**src/rtl/pkt_wr_sched.sv**
```systemverilog
// Packet write scheduler: queues capture descriptors, allocates host ring space
// against the host read offset and runs one wr_ctrl transfer per packet.
module pkt_wr_sched #(
  parameter logic [31:0] RING_BASE  = 32'h1000_0000,
  parameter logic [31:0] RING_BYTES = 32'h0000_1000,
  parameter int          MAX_LEN    = 1518,
  parameter int          DESC_DEPTH = 8,
  parameter int          TIMEOUT    = 4096
) (
  input  logic        clk,
  input  logic        reset,
  input  logic        enable,
  input  logic        desc_valid,
  input  logic [15:0] desc_len,
  output logic        desc_ready,
  output logic        wr_ctrl,
  input  logic        wr_ctrl_rdy,
  output logic [31:0] pkt_begin,
  output logic [31:0] pkt_end,
  output logic [31:0] control,
  input  logic [31:0] host_rd_off,
  output logic [31:0] wr_off,
  output logic [31:0] pkt_count,
  output logic [31:0] drop_count,
  output logic        timeout_err,
  output logic        busy
);

  localparam int          QW        = (DESC_DEPTH > 1) ? $clog2(DESC_DEPTH) : 1;
  localparam logic [QW:0] Q_FULL    = (QW+1)'(DESC_DEPTH);
  localparam logic [31:0] RING_MASK = RING_BYTES - 32'd1;
  localparam logic [31:0] MAX_LEN_W = 32'(MAX_LEN);
  localparam logic [31:0] TO_LAST   = 32'(TIMEOUT - 1);

  typedef enum logic [2:0] {
    S_IDLE,
    S_ALLOC,
    S_LAUNCH,
    S_WAIT,
    S_COMMIT
  } state_t;

  state_t state_reg, state_next;

  // ---------------- descriptor queue ----------------
  logic [15:0]   q_mem [DESC_DEPTH];
  logic [QW-1:0] q_wr_ptr_reg, q_rd_ptr_reg;
  logic [QW:0]   q_count_reg, q_count_next;
  logic          desc_ready_reg;
  logic          q_push, q_pop, q_empty;
  logic [15:0]   head_len;

  assign q_push   = desc_valid & desc_ready_reg;
  assign q_pop    = (state_reg == S_ALLOC);
  assign q_empty  = (q_count_reg == '0);
  assign head_len = q_mem[q_rd_ptr_reg];

  always_comb begin
    q_count_next = q_count_reg;
    case ({q_push, q_pop})
      2'b10:   q_count_next = q_count_reg + (QW+1)'(1);
      2'b01:   q_count_next = q_count_reg - (QW+1)'(1);
      default: q_count_next = q_count_reg;
    endcase
  end

  always_ff @(posedge clk) begin
    if (q_push) begin
      q_mem[q_wr_ptr_reg] <= desc_len;
    end
  end

  always_ff @(posedge clk) begin
    if (reset) begin
      q_wr_ptr_reg   <= '0;
      q_rd_ptr_reg   <= '0;
      q_count_reg    <= '0;
      desc_ready_reg <= 1'b1;
    end else begin
      if (q_push) q_wr_ptr_reg <= q_wr_ptr_reg + QW'(1);
      if (q_pop)  q_rd_ptr_reg <= q_rd_ptr_reg + QW'(1);
      q_count_reg    <= q_count_next;
      desc_ready_reg <= (q_count_next != Q_FULL);
    end
  end

  // ---------------- allocation checks on the queue head ----------------
  logic [31:0] wr_off_reg;
  logic [31:0] alloc_len, alloc_start, alloc_pad, alloc_used, alloc_need;
  logic        alloc_wrap, alloc_bad, alloc_full;

  assign alloc_len   = {16'h0, head_len};
  assign alloc_bad   = (head_len == 16'h0) || (head_len[1:0] != 2'b00) || (alloc_len > MAX_LEN_W);
  assign alloc_wrap  = (wr_off_reg + alloc_len) > RING_BYTES;
  assign alloc_start = alloc_wrap ? 32'h0 : wr_off_reg;
  assign alloc_pad   = alloc_wrap ? (RING_BYTES - wr_off_reg) : 32'h0;
  assign alloc_used  = (wr_off_reg - host_rd_off) & RING_MASK;
  // len+pad > RING_BYTES-used-4, rearranged so a bogus host offset cannot underflow
  assign alloc_need  = alloc_len + alloc_pad + alloc_used + 32'd4;
  assign alloc_full  = alloc_need > RING_BYTES;

  // ---------------- control FSM ----------------
  logic [31:0] tcnt_reg;
  logic        alloc_go, alloc_drop, wait_expire;

  always_ff @(posedge clk) begin
    if (reset) state_reg <= S_IDLE;
    else       state_reg <= state_next;
  end

  always_comb begin
    state_next  = state_reg;
    alloc_go    = 1'b0;
    alloc_drop  = 1'b0;
    wait_expire = 1'b0;
    case (state_reg)
      S_IDLE: begin
        if (!q_empty && enable) state_next = S_ALLOC;
      end
      S_ALLOC: begin
        if (alloc_bad || alloc_full) begin
          alloc_drop = 1'b1;
          state_next = S_IDLE;
        end else begin
          alloc_go   = 1'b1;
          state_next = S_LAUNCH;
        end
      end
      S_LAUNCH: state_next = S_WAIT;
      S_WAIT: begin
        if (wr_ctrl_rdy) begin
          state_next = S_COMMIT;
        end else if (tcnt_reg == TO_LAST) begin
          wait_expire = 1'b1;
          state_next  = S_IDLE;
        end
      end
      S_COMMIT: state_next = S_IDLE;
      default:  state_next = S_IDLE;
    endcase
  end

  // ---------------- datapath and statistics ----------------
  logic [31:0] start_reg, len_reg;
  logic [31:0] pkt_begin_reg, pkt_end_reg, control_reg;
  logic [31:0] pkt_count_reg, drop_count_reg;
  logic [15:0] seq_reg;
  logic        timeout_err_reg;

  always_ff @(posedge clk) begin
    if (reset) begin
      start_reg       <= '0;
      len_reg         <= '0;
      pkt_begin_reg   <= '0;
      pkt_end_reg     <= '0;
      control_reg     <= '0;
      wr_off_reg      <= '0;
      pkt_count_reg   <= '0;
      drop_count_reg  <= '0;
      seq_reg         <= '0;
      timeout_err_reg <= 1'b0;
      tcnt_reg        <= '0;
    end else begin
      if (alloc_go) begin
        start_reg     <= alloc_start;
        len_reg       <= alloc_len;
        pkt_begin_reg <= RING_BASE + alloc_start;
        pkt_end_reg   <= RING_BASE + alloc_start + alloc_len;
        control_reg   <= {16'h0, seq_reg};
      end
      if (alloc_drop) begin
        drop_count_reg <= drop_count_reg + 32'd1;
      end
      if (state_reg == S_LAUNCH) begin
        tcnt_reg <= '0;
      end else if (state_reg == S_WAIT) begin
        tcnt_reg <= tcnt_reg + 32'd1;
      end
      if (wait_expire) begin
        timeout_err_reg <= 1'b1;
      end
      if (state_reg == S_COMMIT) begin
        wr_off_reg    <= (start_reg + len_reg) & RING_MASK;
        pkt_count_reg <= pkt_count_reg + 32'd1;
        seq_reg       <= seq_reg + 16'd1;
      end
    end
  end

  assign desc_ready  = desc_ready_reg;
  assign wr_ctrl     = (state_reg == S_LAUNCH);
  assign pkt_begin   = pkt_begin_reg;
  assign pkt_end     = pkt_end_reg;
  assign control     = control_reg;
  assign wr_off      = wr_off_reg;
  assign pkt_count   = pkt_count_reg;
  assign drop_count  = drop_count_reg;
  assign timeout_err = timeout_err_reg;
  assign busy        = (state_reg != S_IDLE) || !q_empty;

endmodule
```
**config.mk**
```make
export PLATFORM = ihp-sg13g2
export DESIGN_NAME = pkt_wr_sched
export DESIGN_NICKNAME = d
export VERILOG_FILES = /design/src/rtl/pkt_wr_sched.sv
export SDC_FILE = /design/constraint.sdc
export NUM_CORES = 1
export LEC_CHECK = 0
export BUFFER_PORTS_ARGS = -buffer_cell sg13g2_buf_2
export CAP_MARGIN = 15
export CORE_UTILIZATION = 61
export DETAILED_ROUTE_END_ITERATION = 10
export GPL_TIMING_DRIVEN = 0
export PLACE_DENSITY_LB_ADDON = 0.25
export SLEW_MARGIN = 20
export SYNTH_ARGS = -nofsm -noshare
export SYNTH_HDL_FRONTEND = slang
export SYNTH_SLANG_ARGS = --single-unit
```
**constraint.sdc**
```tcl
create_clock -name clk -period 7.34 [get_ports clk]
set_input_delay 0.367 -clock clk [delete_from_list [all_inputs] [get_ports clk]]
set_output_delay 0.367 -clock clk [all_outputs]
set_load 0.01 [all_outputs]
```
# Word-level counts from Yosys, hierarchy flattened

Memories as Yosys holds them, arrays and structs flattened. A register that Yosys moved wholly into a read port is not among the register bits.
Cells that the tools add are included.

Logic and storage cells: 80
Register bits after elaboration: 243
Memories: 1
Input bits: 53
Output and inout port bits: 196
Memory bits (writable): 128

Memories:

| name  | words | bits a word | read ports | clocked after Yosys merged registers in | write ports | RTL line | text |
|---|---|---|---|---|---|---|---|
| q_mem | 8     | 16          | 1          | 1                                       | 1           | 46       | `logic [15:0] q_mem [DESC_DEPTH];` |

Bitwise gates (word level): 1
Multiplexer cells: 19
Order comparisons: 3
Add/sub/neg operators: 17
Equality and inequality tests: 10
Reduce and logical (&&, ||, !) cells: 13

Operators with widths:

| operator                                               | number |
|---|---|
| adder 32 x 1 -> 32 bit (second input constant)         | 3 |
| adder 16 x 32 -> 32 bit                                | 1 |
| adder 32 x 12 -> 32 bit                                | 1 |
| adder 32 x 3 -> 32 bit (second input constant)         | 1 |
| equality test 32 x 12 -> 1 bit (second input constant) | 1 |
| > comparator 32 x 13 -> 1 bit (second input constant)  | 1 |
| two-way mux 32 bit                                     | 1 |
| adder 30 x 16 -> 31 bit                                | 1 |
| adder 29 x 12 -> 30 bit (first input constant)         | 1 |
| adder 12 x 16 -> 17 bit                                | 1 |
| > comparator 17 x 13 -> 1 bit (second input constant)  | 1 |
| adder 16 x 1 -> 16 bit (second input constant)         | 1 |
| > comparator 16 x 11 -> 1 bit (second input constant)  | 1 |
| logical NOT 16 bit                                     | 1 |
| two-way mux 3 bit                                      | 5 |
| subtractor 13 x 12 -> 14 bit (first input constant)    | 1 |
| adder 12 bit                                           | 1 |
| two-way mux 12 bit                                     | 1 |
| case mux 3 bit (4 select lines)                        | 1 |
| subtractor 12 bit                                      | 1 |
| two-way mux 1 bit                                      | 9 |
| case mux 4 bit (2 select lines)                        | 1 |
| adder 3 x 1 -> 3 bit (second input constant)           | 2 |
| equality test 3 x 2 -> 1 bit (second input constant)   | 2 |
| 20 further kinds                                       | 23 |

# Depth between registers and ports, before layout

Depth in word-level cells: 10
Gate-level depth with buffers: 33
Mapped depth without buffers: 19

# Worst setup path before layout

OpenSTA, ideal clock, no wires.

Kind: register to register
Start: register with a tool-made name
End: register pkt_end_reg[10], in the netlist pkt_end[10]
Cell stages (with the launch flop): 31
Data arrival time: 3724 ps
Setup slack: 3497 ps
Cell sequence: dfrbpq_1 buf_8 buf_8 mux2_1 mux4_1 buf_2 buf_8 nand2_1 o21ai_1 buf_1 a22oi_1 nand4_1 or4_1 nor4_2 buf_8 o21ai_1 buf_4 buf_16 a221oi_1 xor2_1 buf_1 mux2_1 a21o_1 and2_1 or4_1 or4_1 buf_4 a21o_1 buf_8 buf_16 mux2_1

RTL lines:

| element                | RTL line | text |
|---|---|---|
| end signal: assignment | 168      | `pkt_end_reg <= RING_BASE + alloc_start + alloc_len;` |
| end: declaration       | 145      | `logic [31:0] pkt_begin_reg, pkt_end_reg, control_reg;` |

==> results_dict.tcl <==
set metrics [dict create \
    area_delta_synth_final_pct 19.2 \
    synth_cells 2241 \
    finalClockSkew_ns 0.0226 \
    rows 65 \
    numCtsBuffers 50 \
    cts-resized-gates 0 \
    ys.flop_type "dfrbpq_1" \
    reg2reg_to "len_reg[9]" \
    clockBufferDepth 3 \
    cts_root_buffer "buf_8" \
    ys_types 38 \
    dp_hpwl_mm 63.3 \
    die-width_um 282 \
    path_clk_slew_ns 0.03 \
    nWellTaps 0 \
    min_period_ns 6.36 \
    power_density_nw_per_um2 128 \
    place_ws_ns 1.10 \
    regArea_um2 16000 \
    crit_buf_inv 21 \
    port_buffers 136 \
    ys_warn_count 1 \
    dieArea_um2 79700 \
    ys_ff_latch 327 \
    diodes 0 \
    largest-register "q_mem" \
    grt_usage_pct 13.1 \
    clkLatencyLatePin_ns 0.33 \
    wl_per_cell_um 27.6 \
    tightest_slew_ns 0.411 \
    final_layout_size_suffix_gt1_share_pct 9.45 \
    post-cts-setup-buffers 0 \
    grt_overflow 0 \
    min_from "wr_ctrl_rdy" \
    clock-sinks 327 \
    report.final.slew_viol_count 0 \
    power.leakage_nw 1290 \
    fmax_ghz 0.157 \
    status "complete, no violations" \
    holdBufCountCts 0 \
    drv_fanout 0 \
    synth_top_cells_by_count "327 x dfrbpq_1, 258 x mux2_1, 251 x nor2_1, 237 x buf_1, 155 x xnor2_1" \
    synth_area_um2 37300 \
    ir_drop_mv 5.20 \
    arrival_ns 6.55 \
    final_nets 2968 \
    reg2regPathDepth 38 \
    relSlewSlack_pct 83.6 \
    rsz0062_at_grt "no" \
    setup_tns_ns 0 \
    top_level_ports 249 \
    drt-vias-per-instance 5.93 \
    postRouteAntennaNets 0 \
    slowest_stage "buf_1" \
    grt_pass1_wl_mm 123 \
    antenna_found_initial 0 \
    hold_violations 0 \
    setup_viol 0 \
    whs_ns 0.242 \
    gp_congestion 0.551 \
    h-tree-depth 3 \
    crit_fanout 8 \
    first_pass_iters 5 \
    crit_family "buffers and inverters" \
    nFillCells 2679 \
    start_kind "register" \
    grt_start_max_net_pins 9 \
    drc 0 \
    path_common_cell "buf_1" \
    post-route-period-util_pct 86.6 \
    critPathRequiredTime_ns 7.54 \
    reg2reg_slack_ns 0.98 \
    multi_input_area_um2 18000 \
    ys_seq_area_share_pct 42.9 \
    yosysTopAreaCell "dfrbpq_1" \
    synthDominantCellAreaShare_pct 42.9 \
    initial_utilization_pct 61.5 \
    endpoint_kind "register" \
    dr_total_vias 17300 \
    hold_path_class "input pin to register" \
    worst_slack_ns 0.983 \
    tritoncts "built" \
    worstHoldPathCells 3 \
    drt-initial-drc-count 1315 \
    die-height_um 282 \
    grt_pass1_vias 17300 \
    core_um2 60600 \
    largest_register_ffs 128 \
    wirelength_mm 80.6 \
    critPathKind "register to register" \
    avgSynthCellArea_um2 16.6 \
    post-synth-top-count-cell "dfrbpq_1" \
    max_stage_delay_ns 0.34 \
    synth.area.top_cells "dfrbpq_1 43%, mux2_1 13%, xnor2_1 6.0%" \
    min_to "state_reg[2]" \
    maxCapViolations 0 \
]
-- how the worst max path moves through the flow --
| stage | cells past startpoint | slack [ns] | from | endpoint |
|---|---|---|---|---|
| 3_3_place_gp | 32 | 2.85 | register | pkt_end[10] |
| 2_1_floorplan | 30 | 3.50 | register | pkt_end[10] |
| 6_report | 38 | 0.98 | register | len_reg[9] |
| 3_5_place_dp | 39 | 1.10 | register | drop_count[29] |
| 5_1_grt | 38 | 0.56 | register | len_reg[9] |
| 4_1_cts | 38 | 1.05 | register | drop_count[29] |
-- cells in the final DEF (no fill, tap or decap), types with 5 or more instances in the layout --
cell type / n
buf_4: 18
nor2_1: 251
buf_1: 328
buf_2: 157
nand2_1: 131
a22oi_1: 28
dfrbpq_1: 327
tielo: 70
or2_1: 13
and3_1: 19
mux2_1: 258
buf_16: 53
inv_1: 68
and2_1: 41
xor2_1: 61
nor2_2: 5
nand3_1: 76
a21oi_1: 83
or4_1: 10
buf_8: 29
and4_1: 12
nor4_1: 31
o21ai_1: 78
a221oi_1: 20
nand3b_1: 9
tiehi: 327
mux4_1: 18
or3_1: 7
nor2b_1: 90
a21o_1: 20
xnor2_1: 155
nor3_1: 71
nand4_1: 22
nand2b_1: 21
-- metal layers --
layer   wire length, µm  global-route usage (%)  part of all wire [%]  up-vias
Metal3            33400                    19.3                    41      739
Metal4             5340                    1.08                   6.6       26
Metal1                -                       -                     -     8706
Metal2            41600                    33.4                    52     7862
Metal5              201                       0                  0.25        -
-- power by group --
part | switching, mW | total (mW) | internal (mW)
clock | 0.539 | 1.57 | 1.03
sequential | 0.0723 | 2.76 | 2.68
combinational | 0.778 | 1.37 | 0.596
total | 1.39 | 5.70 | 4.31
-- tightest hold or removal path, cell delays in order --
cell and delay [ns]:
buf_2 0.08, inv_1 0.04, nor3_1 0.03
-- metrics by stage --
stage	cell area, µm²	std cells	util (%)	total power [mW]
4_1_cts	44500	2921	73.3	5.67
5_1_grt	44500	2921	73.3	5.89
6_report	44500	2921	73.3	5.70
3_3_place_gp	41400	2772	68.3	4.00
3_5_place_dp	42100	2863	69.4	4.10
2_1_floorplan	40200	2636	-	3.76
-- cell type report --
cell class,instances,share of cell area (%)
Buffer,301,6.46
Inverter,67,0.820
Tie cell,397,6.48
Sequential cell,327,36.0
Timing Repair Buffer,227,4.26
Clock buffer,57,5.38
Clock inverter,1,0.0122
Multi-Input combinational cell,1544,40.6
-- kinds of logic (layout without fill, tap and decap cells) --
group,after synthesis,after routing,share of synthesized area (%)
and+or+nand+nor,819,819,19.2
xor gates and xnor gates,216,216,8.41
buffers and inverters,368,653,8.67
DFF,327,327,42.9
muxes,276,276,14.4
AOI/OAI and AO/OA,233,233,6.35
other,2,397,0.0389
Power figures use the tool's default switching activity.
